File: src/rtl/matriz_pkg.sv
// Shared constants, FSM state encoding and slice helper for the matrix
// element-stream transmitter.
package matriz_pkg;

  localparam int ELEM_W = 8;
  localparam int DIM    = 5;
  localparam int N_ELEM = DIM * DIM;
  localparam int MAT_W  = N_ELEM * ELEM_W;
  localparam int K_W    = 5;

  typedef enum logic [1:0] {
    OCIOSO  = 2'd0,
    CARREGA = 2'd1,
    ENVIA   = 2'd2,
    FIM     = 2'd3
  } estado_t;

  // Bit offset of element k inside the packed matrix.
  function automatic logic [7:0] elem_offset(input logic [K_W-1:0] k);
    return 8'(k) * 8'(ELEM_W);
  endfunction

endpackage

File: src/rtl/contador_linha_coluna.sv
// Row/column position counter in row-major order, with a registered flag
// marking the final element of the matrix.
module contador_linha_coluna
  import matriz_pkg::*;
(
  input  logic       clk,
  input  logic       reset,
  input  logic       clear,
  input  logic       enable,
  output logic [2:0] linha,
  output logic [2:0] coluna,
  output logic       ultimo
);

  logic [2:0] linha_prox_s;
  logic [2:0] coluna_prox_s;

  // Next position: column wraps at DIM-1 and carries into the row.
  always_comb begin
    linha_prox_s  = linha;
    coluna_prox_s = coluna;
    if (coluna == 3'(DIM - 1)) begin
      coluna_prox_s = 3'd0;
      if (linha == 3'(DIM - 1)) begin
        linha_prox_s = 3'd0;
      end else begin
        linha_prox_s = linha + 3'd1;
      end
    end else begin
      coluna_prox_s = coluna + 3'd1;
    end
  end

  // Position and last-element flag registers.
  always_ff @(posedge clk) begin
    if (!reset) begin
      linha  <= 3'd0;
      coluna <= 3'd0;
      ultimo <= 1'b0;
    end else if (clear) begin
      linha  <= 3'd0;
      coluna <= 3'd0;
      ultimo <= 1'b0;
    end else if (enable) begin
      linha  <= linha_prox_s;
      coluna <= coluna_prox_s;
      ultimo <= (linha_prox_s == 3'(DIM - 1)) && (coluna_prox_s == 3'(DIM - 1));
    end else begin
      linha  <= linha;
      coluna <= coluna;
      ultimo <= ultimo;
    end
  end

endmodule

File: src/rtl/transmissor_matriz.sv
// Latches a packed 5x5 signed byte matrix on start and streams it out one
// element per valid/ready handshake in row-major order.
module transmissor_matriz
  import matriz_pkg::*;
(
  input  logic              clk,
  input  logic              reset,
  input  logic              start,
  input  logic [MAT_W-1:0]  matriz_in,
  output logic [ELEM_W-1:0] elemento,
  output logic              elem_valid,
  input  logic              elem_ready,
  output logic [2:0]        linha,
  output logic [2:0]        coluna,
  output logic              ultimo,
  output logic              busy,
  output logic              done
);

  estado_t          estado_r;
  logic [MAT_W-1:0] buffer_r;
  logic [K_W-1:0]   k_r;
  logic [K_W-1:0]   prox_k_s;
  logic             transf_s;
  logic             ultima_transf_s;
  logic             aceita_start_s;
  logic             cont_clear_s;
  logic             cont_enable_s;

  assign prox_k_s        = k_r + 5'd1;
  assign transf_s        = (estado_r == ENVIA) && elem_valid && elem_ready;
  assign ultima_transf_s = transf_s && (k_r == 5'(N_ELEM - 1));
  assign aceita_start_s  = (estado_r == OCIOSO) && start;
  // Position counter restarts on a new matrix and after the final element.
  assign cont_clear_s    = aceita_start_s || ultima_transf_s;
  assign cont_enable_s   = transf_s && !ultima_transf_s;

  contador_linha_coluna u_contador (
    .clk    (clk),
    .reset  (reset),
    .clear  (cont_clear_s),
    .enable (cont_enable_s),
    .linha  (linha),
    .coluna (coluna),
    .ultimo (ultimo)
  );

  // Transmit FSM with buffer, index and registered handshake outputs.
  always_ff @(posedge clk) begin
    if (!reset) begin
      estado_r   <= OCIOSO;
      buffer_r   <= '0;
      k_r        <= 5'd0;
      elemento   <= 8'd0;
      elem_valid <= 1'b0;
      busy       <= 1'b0;
      done       <= 1'b0;
    end else begin
      case (estado_r)
        OCIOSO: begin
          done       <= 1'b0;
          elem_valid <= 1'b0;
          if (start) begin
            buffer_r <= matriz_in;
            k_r      <= 5'd0;
            busy     <= 1'b1;
            estado_r <= CARREGA;
          end else begin
            busy <= 1'b0;
          end
        end
        CARREGA: begin
          elemento   <= buffer_r[elem_offset(k_r) +: ELEM_W];
          elem_valid <= 1'b1;
          estado_r   <= ENVIA;
        end
        ENVIA: begin
          if (ultima_transf_s) begin
            elem_valid <= 1'b0;
            elemento   <= 8'd0;
            busy       <= 1'b0;
            done       <= 1'b1;
            estado_r   <= FIM;
          end else if (transf_s) begin
            k_r      <= prox_k_s;
            elemento <= buffer_r[elem_offset(prox_k_s) +: ELEM_W];
          end else begin
            k_r <= k_r;
          end
        end
        FIM: begin
          done     <= 1'b0;
          estado_r <= OCIOSO;
        end
        default: begin
          elem_valid <= 1'b0;
          busy       <= 1'b0;
          done       <= 1'b0;
          estado_r   <= OCIOSO;
        end
      endcase
    end
  end

endmodule

File: config.mk
export PLATFORM = asap7
export DESIGN_NAME = transmissor_matriz
export DESIGN_NICKNAME = d
export VERILOG_FILES = /design/src/rtl/matriz_pkg.sv /design/src/rtl/contador_linha_coluna.sv /design/src/rtl/transmissor_matriz.sv
export SDC_FILE = /design/constraint.sdc
export NUM_CORES = 1
export LEC_CHECK = 0
export ABC_CLOCK_PERIOD_IN_PS = 360
export BUFFER_PORTS_ARGS = -buffer_cell BUFx2_ASAP7_75t_R
export CAP_MARGIN = 20
export CELL_PAD_IN_SITES_DETAIL_PLACEMENT = 1
export CELL_PAD_IN_SITES_GLOBAL_PLACEMENT = 1
export CORE_UTILIZATION = 27
export CORNER = TC
export CTS_BUF_LIST = BUFx16f_ASAP7_75t_R
export DETAILED_ROUTE_END_ITERATION = 8
export PLACE_DENSITY_LB_ADDON = 0.1
export REMOVE_ABC_BUFFERS = 1
export SLEW_MARGIN = 0
export SYNTH_ARGS = -nofsm -noshare
export SYNTH_HDL_FRONTEND = slang
export SYNTH_SLANG_ARGS = --single-unit
File: constraint.sdc
# times in ps, capacitances in fF
create_clock -name clk -period 360 [get_ports clk]
set_input_delay 72 -clock clk [delete_from_list [all_inputs] [get_ports clk]]
set_output_delay 72 -clock clk [all_outputs]
set_load 0.5 [all_outputs]
# Word-level counts from Yosys, hierarchy flattened
# Index checks and enable logic that the tools add are counted.
dict set report totals {
  reg_bits 225
  inputBits 204
  output_inout_bits 18
}
dict set report classes {
  addsub 3
  eq_ne 13
  shift 2
  n_mux 19
  bitwise_logic 1
  n_reduce_logical 22
}
# operator count
set ops {}
lappend ops {{$shiftx 200x9->8} 2}
lappend ops {{$mux 8} 2}
lappend ops {{$pmux 8 s2} 1}
lappend ops {{$mux 5} 3}
lappend ops {{$eq 3x3->1 const B} 4}
lappend ops {{$reduce_and 2->1} 6}
lappend ops {{$pmux 5 s2} 1}
lappend ops {{$mux 3} 3}
lappend ops {{$ne 2x2->1 const B} 4}
lappend ops {{$pmux 2 s4} 1}
lappend ops {{$add 3x1->3 const B} 2}
lappend ops {{$logic_and 1x1->1} 6}
lappend ops {{$reduce_bool 2->1} 3}
lappend ops {{$add 5x1->5 const B} 1}
lappend ops {{$eq 5x5->1 const B} 1}
lappend ops {{$eq 2x2->1 const B} 2}
lappend ops {{$mux 2} 2}
lappend ops {{$pmux 1 s2} 2}
lappend ops {{$reduce_and 4->1} 1}
lappend ops {{$reduce_or 2->1} 2}
lappend ops {{$mux 1} 3}
lappend ops {{$ne 3x3->1 const B} 1}
lappend ops {{$pmux 1 s3} 1}
lappend ops {{$reduce_bool 3->1} 1}
lappend ops {{other kinds (5)} 5}

# Depth between registers and ports, before layout
# Gate-level depths: netlist (run 1).
dict set report depth {
  ltp_word 6
  depth_mapped 9
  ltp_nobuf 6
}

# Hierarchy
# Synthesis (run 1) repeated with hierarchy kept, for this count alone.
dict set report hier_totals {
  hier_cells 1482
  hier_area_um2 185.370
}
# mod n_inst cells_per_inst area_each_um2 seq_area_each_um2
set modules_own_cells {}
lappend modules_own_cells {transmissor_matriz 1 1434 179.655 63.569}
lappend modules_own_cells {contador_linha_coluna 1 48 5.715 2.041}

# Worst setup path before layout (run 1)
# No wires, ideal clock.
dict set report synth_path {
  path_kind {reg-to-reg}
  startpoint {reg k_r[1]}
  endpoint {reg elemento[3]}
  setup_time_ps 20.0
  arrival_ps 278.1
  t_required_ps 340.0
  setup_slack_ps 61.9
  stages_incl_launch_ff 9
  n_path_buf 3
  synth_period_minus_slack_ps 298.1
  path_cell_list {DFFHQNx1 > BUFx6f > NOR3x1 > BUFx3 > BUFx4f > AOI22x1 > AND5x1 > OA211x2 > OA31x2}
}
dict set report synth_via {
  elab_chain_cells 5
  elab_cells_between_ends 10
}
# element line_no
set synth_lines {}
lappend synth_lines {{start: declaration} transmissor_matriz.sv:22} ;# logic [K_W-1:0] k_r;
lappend synth_lines {{start signal: assignment} transmissor_matriz.sv:85} ;# k_r <= prox_k_s;
lappend synth_lines {{start signal: assignment} transmissor_matriz.sv:88} ;# k_r <= k_r;
lappend synth_lines {{$add 5x1->5} transmissor_matriz.sv:30} ;# assign prox_k_s = k_r + 5'd1;
lappend synth_lines {{$shiftx 200x9->8} transmissor_matriz.sv:86} ;# elemento <= buffer_r[elem_offset(prox_k_s) +: ELEM_W];
lappend synth_lines {{$mux 8} transmissor_matriz.sv:84} ;# end else if (transf_s) begin
lappend synth_lines {{$mux 8} transmissor_matriz.sv:78} ;# if (ultima_transf_s) begin
lappend synth_lines {{$pmux 8 s2} transmissor_matriz.sv:59} ;# case (estado_r)
lappend synth_lines {{end signal: assignment} transmissor_matriz.sv:73} ;# elemento <= buffer_r[elem_offset(k_r) +: ELEM_W];
lappend synth_lines {{end signal: assignment} transmissor_matriz.sv:86}
lappend synth_lines {{end: declaration} transmissor_matriz.sv:10} ;# output logic [ELEM_W-1:0] elemento,
# Parallel ways exist; a longest one is shown, timed or not. The select of a mux whose other input is x is not followed.
# A chain may end at the register's enable or synchronous reset.

# Final worst setup path (run 1)
dict set report layout_path {
  startpoint {reg k_r[1]}
  endpoint {reg elemento[7]}
}
# The elaborated chain is that of the path after synthesis.

==> impl_metrics.yaml, run 1 <==
outcome:
  status: "complete, no violations"
sta:
  drv_slew: 0
  fin_crit_ps: 350
  worstMarginPinSlew_ps: 237
  tns_ps: 0
  hold_viol_final: 0
  grt_setup_unrepaired: "false"
  maxSlewHeadroom: 0.258
  fin_crit_sh: 0.972
  max_freq_mhz: 2860
  layout_setup_ws_ps: 9.91
  setup_violations: 0
  clock_skew_ps: 8.07
  holdWs_ps: 29.3
power_and_ir_drop:
  ir_worst_vdd_v: 0.00430
  power.total_w: 0.00194
  p_leak_nw: 187
  p_per_area_nw_per_um2: 9350
grt:
  grt_pass1_vias: 13600
  grt_overflow: 0
  grt_max_degree: 85
  grt_pass1_wl_mm: 8.78
  track_usage: 0.0907
finish:
  synthToLayoutAreaGrowth_pct: 13.5
  fin_util: 0.308
  nNetsFinal: 1775
  antenna_cells: 0
  layout-drive-gt1-share: 0.463
clock_network:
  clk_latency_ps: 75
  postCtsSetupRepairBufs: 0
  cts_tree: "built"
  cts_hold_buf: 0
  cts_sinks: 225
  cts-htree-levels: 1
  cts-root-buf: "BUFx16f"
  cts_buffer_depth: 3
  clkTransAtPathRegs_ps: 17
  cts_resized: 0
  numCtsBuffers: 16
synth:
  netlist.area_leader.share: 0.359
  synthFlopType: "DFFHQNx1"
  ys_top_cells_by_area: "DFFHQNx1 (36%), OA211x2 (17%), NAND2x1 (11%)"
  syn_area_sq_um: 183
  async_flop_share: 0
  synth_top_cell_by_area: "DFFHQNx1"
  synth.avg_cell_area_sq_um: 0.129
  syn_inst: 1417
  seq_area_frac_synth: 0.359
  netlist-cell-type-count: 40
  ys_ff_latch: 225
  yosys_warnings: 1
setup_path:
  cp_slowest_cell: "DFFHQNx3"
  cp_max_fo: 57
  slowest_delay_ps: 91
  cp.required_ps: 418
  start_kind: "flip-flop"
  crit_path_end_kind: "flip-flop"
  cp_data_arrival_time_ps: 408
  crit_path_cell_trace: "BUFx10 -> AND2x2 -> AO21x1 -> NAND2x1 -> AND5x1 -> OA211x2 -> OA31x2"
  path_class: "flip-flop to flip-flop"
floorplan:
  die_h_microns: 28.0
  design.core.area_sq_um: 673
  ios: 222
  die_x_microns: 28.0
  initial_utilization: 0.272
  core.rowCount: 96
  dieArea_sq_um: 786
placed_design:
  portBuffers: 221
  gp_congestion: 0.573
  place_hpwl_mm: 4.45
  dpl_worst_slack_ps: 13.9
drt:
  wl_mm: 6.15
  wl_m2_mm: 2.71
  drt_pass1_iterations: 4
  routed-via-count: 14400
  m4_length_microns: 334
  via_per_inst: 7.92
  drc_errors: 0
  antenna_left: 0
  wl_per_cell_microns: 3.38
  dr.first_iter.drc_count: 413
  wl_m3_mm: 2.92
min_path:
  min_path_type: "input port to flip-flop"
job:
  drv_cap: 0
==> worst paths after layout <==
check,cells after the start,slack (ps),to,startpoint
worst min-delay path,2,29,buffer_r[175],matriz_in[175]
worst min register to register,2,70,done,done
worst max register to register,7,10,elemento[7],k_r[1]
worst max-delay path,7,10,elemento[7],k_r[1]
==> synthesized netlist by cell type, types with 2 or more instances <==
| cell | count |
|---|---|
| OA211x2 | 267 |
| NAND2x1 | 234 |
| DFFHQNx1 | 225 |
| BUFx2 | 115 |
| INVx1 | 85 |
| OR3x1 | 78 |
| AO21x1 | 62 |
| AND2x2 | 58 |
| OA21x2 | 50 |
| AOI21x1 | 37 |
| OA222x2 | 23 |
| NOR2x1 | 22 |
| AND3x1 | 18 |
| AOI211x1 | 15 |
| AO221x1 | 14 |
| AO32x1 | 12 |
| BUFx3 | 9 |
| BUFx6f | 9 |
| OAI21x1 | 9 |
| OR5x1 | 9 |
| AOI22x1 | 8 |
| OA31x2 | 8 |
| OR4x1 | 8 |
| AND5x1 | 6 |
| OR2x2 | 5 |
| AND4x1 | 4 |
| BUFx4f | 4 |
| XNOR2x2 | 4 |
| INVx2 | 3 |
| OA22x2 | 3 |
| AOI221x1 | 2 |
| INVx3 | 2 |
| NAND2x2 | 2 |
==> through the flow <==
step | area, sq um | instances
final | 208 | 1821
after global routing | 208 | 1821
after CTS | 208 | 1821
after detailed placement | 201 | 1794
after global placement | 201 | 1794
after floorplan | 172 | 1279
==> state kept, by name (all words and copies together), names as in the netlist <==
name	cells
u_contador.linha	3
done	1
elemento	8
u_contador.coluna	3
buffer_r	200
u_contador.ultimo	1
busy	1
elem_valid	1
k_r	5
estado_r	2
==> per-layer routing <==
metal | vias up | part of all wire | global-route usage
M1 | 5442 | - | -
M2 | 8219 | 0.44 | 0.220
M3 | 608 | 0.47 | 0.182
M4 | 158 | 0.054 | 0.0209
M5 | 2 | 0.031 | 0.0176
M6 | 0 | 0.00016 | 0
M7 | - | 0 | 0
==> cell families after synthesis <==
| group | synth area share |
|---|---|
| compound gates | 0.333 |
| xor+xnor | 0.00351 |
| buf+inv | 0.0834 |
| flops | 0.359 |
| simple gates | 0.222 |
==> power by group <==
part	internal, W	leakage, nW	switching, W
clock network	0.000368	10.1	0.000296
registers	0.000832	51.0	0.0000596
logic	0.000203	126	0.000181
total	0.00140	187	0.000537
==> worst max-delay path, delay by kind of cell (launching register included) <==
kind | cells | cell delay, ps
AOI/OAI and AO/OA | 3 | 85
buffers and inverters | 1 | 45
DFF | 1 | 91
and+or+nand+nor | 3 | 94
==> cell type report <==
type                    count  area [sq um]
clock buffers              19          6.09
clock inverters             8         0.452
fillers                  3716           466
inverters                  90          4.07
multi-input cells         964           102
flip-flops and latches    225          65.7
well taps                 241          7.03
repair buffers            274          22.2
==> cells in the final DEF (no fill, tap or decap), types with 2 or more instances in the layout <==
| cell type | netlist | layout |
|---|---|---|
| INVx1 | 85 | 86 |
| OA31x2 | 8 | 8 |
| AOI211x1 | 15 | 15 |
| NAND2x2 | 2 | 2 |
| NAND2x1 | 234 | 234 |
| AO21x1 | 62 | 62 |
| OR4x1 | 8 | 8 |
| OR3x1 | 78 | 78 |
| BUFx16f | 0 | 19 |
| OA222x2 | 23 | 23 |
| OAI21x1 | 9 | 9 |
| AOI22x1 | 8 | 8 |
| XNOR2x2 | 4 | 4 |
| OA21x2 | 50 | 50 |
| INVx3 | 2 | 4 |
| AND2x2 | 58 | 58 |
| AO221x1 | 14 | 14 |
| BUFx2 | 115 | 220 |
| DFFHQNx1 | 225 | 223 |
| OA211x2 | 267 | 267 |
| NOR2x1 | 22 | 22 |
| AOI21x1 | 37 | 37 |
| BUFx6f | 9 | 18 |
| AND3x1 | 18 | 18 |
| BUFx3 | 9 | 32 |
| OR2x2 | 5 | 5 |
| AND5x1 | 6 | 6 |
| INVx2 | 3 | 8 |
| BUFx10 | 0 | 3 |
| OR5x1 | 9 | 9 |
| AND4x1 | 4 | 4 |
| AOI221x1 | 2 | 2 |
| AO32x1 | 12 | 12 |
| OA22x2 | 3 | 3 |
Note: power is estimated with default switching activity, not from simulation.
==> inputs of run 2 (changes only) <==
--- a/config.mk
+++ b/config.mk
@@ -10,6 +10,7 @@
 export CAP_MARGIN = 20
 export CELL_PAD_IN_SITES_DETAIL_PLACEMENT = 1
 export CELL_PAD_IN_SITES_GLOBAL_PLACEMENT = 1
+export CORE_MARGIN = 1.5
 export CORE_UTILIZATION = 27
 export CORNER = TC
 export CTS_BUF_LIST = BUFx16f_ASAP7_75t_R
==> run 2 against run 1 <==
The run now ends with negative setup slack unresolved; sequential share of layout area barely moved; clock power decreased by 4.5%; clock skew shrank 1.9 ps; critical path depth stayed put; register-to-register slack worse by 11 ps; largest cell class unchanged.
==> impl_metrics.yaml, run 2 (synthesis results as in run 1) <==
finish:
  fin_area_sq_um: 208
  largest_reg_flops: 200
  largest-register: "buffer_r"
  nNetsFinal: 1785
  layout-drive-gt1-share: 0.467
  mostFrequentLayoutCells: "OA211x2 (267), NAND2x1 (234), DFFHQNx1 (223)"
  fillerInstances: 3659
  synthToLayoutAreaGrowth_pct: 13.5
  multi_input_area_sq_um: 102
  layout_commonest_cell: "OA211x2"
  regArea_sq_um: 65.7
  antenna_cells: 0
  largestRegisters: "buffer_r: 200 flops, elemento: 8 flops, k_r: 5 flops"
clock_network:
  clkTransAtPathRegs_ps: 17
  postCtsSetupRepairBufs: 0
  cts-htree-levels: 1
  cts_tree: "built"
  numCtsBuffers: 16
  cts-root-buf: "BUFx16f"
  cts_buffer_depth: 3
  cts_hold_buf: 0
  clk_latency_ps: 73
  cts_sinks: 225
  cts_resized: 0
power_and_ir_drop:
  p_leak_nw: 187
  ir_worst_vdd_v: 0.00423
  p_per_area_nw_per_um2: 9190
placed_design:
  dpl_worst_slack_ps: 15.5
  place_hpwl_mm: 4.54
  portBuffers: 221
  dpl-instance-area_sq_um: 201
  gp_congestion: 0.566
sta:
  hold_viol_final: 0
  clock_skew_ps: 6.18
  maxSlewHeadroom: 0.442
  fin_crit_sh: 1.00
  setup_violations: 1
  worstMarginPinSlew_ps: 179
  drv_slew: 0
  fin_crit_ps: 362
  max_freq_mhz: 2770
  layout_setup_ws_ps: -1.56
  holdWs_ps: 30.1
  grt_setup_unrepaired: "false"
min_path:
  hp-start: "matriz_in[56]"
  hold_end: "buffer_r[56]"
  min_path_type: "input port to flip-flop"
  hold_path_depth: 2
floorplan:
  design.core.area_sq_um: 666
  core.rowCount: 95
  die_h_microns: 29.0
  initial_utilization: 0.275
  dieArea_sq_um: 843
  die_x_microns: 29.0
  ios: 222
drt:
  antenna_left: 0
  wl_m3_mm: 2.86
  dr.first_iter.drc_count: 356
  drc_errors: 0
  wl_m2_mm: 2.74
  wl_per_cell_microns: 3.39
  wl_mm: 6.18
  drt_pass1_iterations: 4
  routed-via-count: 14400
  via_per_inst: 7.90
  m4_length_microns: 331
grt:
  track_usage: 0.0852
  grt_overflow: 0
  grt_max_degree: 64
  grt_pass1_vias: 13300
  grt_pass1_wl_mm: 8.74
setup_path:
  path_class: "flip-flop to flip-flop"
  cp_data_arrival_time_ps: 422
  start_kind: "flip-flop"
  reg2reg_from: "k_r[1]"
  cp_max_fo: 53
  slowest_delay_ps: 88
  crit_path_cell_trace: "BUFx10 -> NAND2x1 -> OA21x2 -> OA222x2 -> AND5x1 -> OA211x2 -> OA31x2"
  cp_top_family: "compound AO/OA/AOI/OAI gates"
  r2r_cells: 7
  cp.required_ps: 420
  cp.buffers_inverters: 1
  cp_slowest_cell: "DFFHQNx3"
  r2r_end: "elemento[7]"
  crit_path_end_kind: "flip-flop"
  rrSetupSlack_ps: -2
outcome:
  status: "finished, violations left"
  violations: "negative setup slack"
job:
  drv_cap: 0
run 2: changes by cell type in the layout (fill, tap and decap cells not counted):
| cell | change |
|---|---|
| INVx13 | +1 |
| BUFx6f | -3 |
| INVx1 | -2 |
| INVx2 | -1 |
| INVx5 | +1 |
| BUFx16f | -2 |
| BUFx3 | +14 |
| BUFx10 | -1 |
run 2: layer usage:
metal	up-vias	track usage	part of all wire
M1	5459	-	-
M2	8235	0.208	0.44
M3	558	0.168	0.46
M4	158	0.0194	0.054
M5	4	0.0190	0.040
M6	0	0	0
M7	-	0	0
run 2: how the worst max path moves through the flow:
stage	startpoint	endpoint	slack, ps	depth (start not counted)
6_report	k_r[1]	elemento[7]	-2	7
5_1_grt	k_r[1]	elemento[7]	1	7
4_1_cts	k_r[0]	elemento[0]	12	7
3_5_place_dp	k_r[1]	elemento[1]	16	7
3_3_place_gp	k_r[1]	elemento[7]	15	7
2_1_floorplan	start	u_contador.linha[2]	-954	4
run 2: layout make-up:
cell class / count / share of cell area
Multi-Input combinational cell: 964 / 0.492
Clock buffer: 17 / 0.0263
Inverter: 90 / 0.0196
Sequential cell: 225 / 0.316
Timing Repair Buffer: 284 / 0.110
Tap cell: 238 / 0.0334
Clock inverter: 7 / 0.00302
run 2: per-stage QoR:
step / utilization / power, W / std cells / setup TNS, ps
final: 0.312 / 0.00191 / 1825 / -1.56
after global routing: 0.312 / 0.00197 / 1825 / 0
after CTS: 0.311 / 0.00193 / 1822 / 0
after floorplan: - / 0.00125 / 1279 / -146212
after global placement: 0.302 / 0.00130 / 1798 / 0
after detailed placement: 0.302 / 0.00130 / 1798 / 0
run 2: power by group:
| group | internal [W] | total (W) | switching [W] |
|---|---|---|---|
| Clock | 0.000335 | 0.000635 | 0.000299 |
| Combinational | 0.000203 | 0.000382 | 0.000179 |
| Sequential | 0.000831 | 0.000891 | 0.0000594 |
| Total | 0.00137 | 0.00191 | 0.000538 |
==> inputs of run 3 (changes only) <==
--- a/config.mk
+++ b/config.mk
@@ -6,7 +6,6 @@
 export NUM_CORES = 1
 export LEC_CHECK = 0
 export ABC_CLOCK_PERIOD_IN_PS = 360
-export BUFFER_PORTS_ARGS = -buffer_cell BUFx2_ASAP7_75t_R
 export CAP_MARGIN = 20
 export CELL_PAD_IN_SITES_DETAIL_PLACEMENT = 1
 export CELL_PAD_IN_SITES_GLOBAL_PLACEMENT = 1
@@ -15,6 +14,7 @@
 export CORNER = TC
 export CTS_BUF_LIST = BUFx16f_ASAP7_75t_R
 export DETAILED_ROUTE_END_ITERATION = 8
+export DONT_BUFFER_PORTS = 1
 export PLACE_DENSITY_LB_ADDON = 0.1
 export REMOVE_ABC_BUFFERS = 1
 export SLEW_MARGIN = 0
==> run 3 against run 2 <==
The flow now finishes without violations; critical path depth stayed put; final cell count fell by 12%; via count is 6.8% lower; fmax is 2.3% higher; global-route usage about the same; critical path type unchanged; critical endpoint is now elemento[1]; largest power group unchanged.
==> impl_metrics.yaml, run 3 (synthesis results as in run 1) <==
finish:
  largest-register: "buffer_r"
  fin_area_sq_um: 192
  layout_commonest_cell: "OA211x2"
  nNetsFinal: 1557
  mostFrequentLayoutCells: "OA211x2 (267), NAND2x1 (234), DFFHQNx1 (222)"
  largestRegisters: "buffer_r: 200 flops, elemento: 8 flops, k_r: 5 flops"
  largest_reg_flops: 200
  layout-drive-gt1-share: 0.379
  antenna_cells: 0
  synthToLayoutAreaGrowth_pct: 4.92
  fin_util: 0.288
setup_path:
  slowest_delay_ps: 72
  cp.buffers_inverters: 2
  cp.required_ps: 424
  path_class: "flip-flop to flip-flop"
  start_kind: "flip-flop"
  cp_data_arrival_time_ps: 417
  crit_path_end_kind: "flip-flop"
  cp_top_family: "compound AO/OA/AOI/OAI gates"
  cp_slowest_cell: "DFFHQNx2"
  crit_path_cell_trace: "BUFx6f -> BUFx6f -> OA211x2 -> OA21x2 -> AO221x1 -> OA211x2 -> OA31x2"
  rrSetupSlack_ps: 7
  cp_max_fo: 31
grt:
  grt_use_m4: 0.0343
  grt_pass1_vias: 12500
  grt_pass1_wl_mm: 8.58
  m3_usage: 0.156
  m2_usage: 0.194
  grt_max_degree: 219
  grt_overflow: 0
  track_usage: 0.0849
  busiest_layer: "M2"
outcome:
  status: "complete, no violations"
clock_network:
  numCtsBuffers: 16
  cts_hold_buf: 0
  cts-root-buf: "BUFx16f"
  clk_latency_ps: 72
  cts_buffer_depth: 3
  cts-htree-levels: 1
  cts_tree: "built"
  clkTransAtPathRegs_ps: 19
  cts_sinks: 225
power_and_ir_drop:
  power.total_w: 0.00189
  p_leak_nw: 172
  p_per_area_nw_per_um2: 9860
  ir_worst_vdd_v: 0.00336
floorplan:
  die_x_microns: 29.0
  initial_utilization: 0.275
  design.core.area_sq_um: 666
  die_h_microns: 29.0
  ios: 222
  dieArea_sq_um: 843
  core.rowCount: 95
sta:
  clock_skew_ps: 6.01
  drv_slew: 0
  grt_setup_unrepaired: "false"
  worstMarginPinSlew_ps: 197
  setup_violations: 0
  max_freq_mhz: 2830
  hold_viol_final: 0
  maxSlewHeadroom: 0.386
  fin_crit_ps: 353
  holdWs_ps: 13.4
  fin_crit_sh: 0.981
drt:
  via_per_inst: 8.39
  antenna_left: 0
  wl_mm: 6.17
  routed-via-count: 13400
  wl_m3_mm: 2.66
  dr.first_iter.drc_count: 353
  wl_per_cell_microns: 3.85
  wl_m2_mm: 2.52
  drc_errors: 0
  m4_length_microns: 564
  drt_pass1_iterations: 4
placed_design:
  place_hpwl_mm: 4.37
  portBuffers: 0
  dpl-instance-area_sq_um: 185
  gp_congestion: 0.574
min_path:
  min_path_type: "input port to flip-flop"
job:
  drv_cap: 0
[run 3: cell count changes in the layout (fill, tap and decap cells not counted), moves of 2 or more]
cell / delta
BUFx16f: +2
BUFx2: -220
BUFx3: -11
BUFx6f: +4
INVx2: +3
[run 3: routing by layer]
layer  up-vias  part of all wire
M2        7606              0.41
M5           0             0.070
M6           0                 0
M3         635              0.43
M1        5007                 -
M7           -                 0
M4         180             0.091
[run 3: worst paths after layout]
| kind | from | depth (start not counted) | end |
|---|---|---|---|
| max | k_r[0] | 7 | elemento[1] |
| min reg2reg | done | 2 | done |
| max reg2reg | k_r[0] | 7 | elemento[1] |
| min | matriz_in[164] | 1 | buffer_r[164] |
[run 3: report_power, final]
part | internal [W] | switching [W]
Clock | 0.000370 | 0.000299
Sequential | 0.000831 | 0.0000565
Combinational | 0.000172 | 0.000162
Total | 0.00137 | 0.000518
[run 3: stage by stage]
step / setup TNS (ps) / instances / setup slack, ps
2_1_floorplan: -146212 / 1279 / -954
3_3_place_gp: 0 / 1571 / 14.6
3_5_place_dp: 0 / 1571 / 13.2
4_1_cts: 0 / 1599 / 12.0
5_1_grt: 0 / 1601 / 0.332
6_report: 0 / 1601 / 6.71
[run 3: layout make-up]
class | instances | area [sq um]
fillers | 3450 | 474
multi-input cells | 964 | 102
well taps | 238 | 6.94
flip-flops and latches | 225 | 65.7
repair buffers | 56 | 6.47
inverters | 90 | 4.07
clock buffers | 19 | 6.09
clock inverters | 9 | 0.554
[run 3: timing repair]
action	4_1_cts	5_1_grt
setup buffers	0	1
gates resized for setup	0	2
setup endpoints to repair	0	11
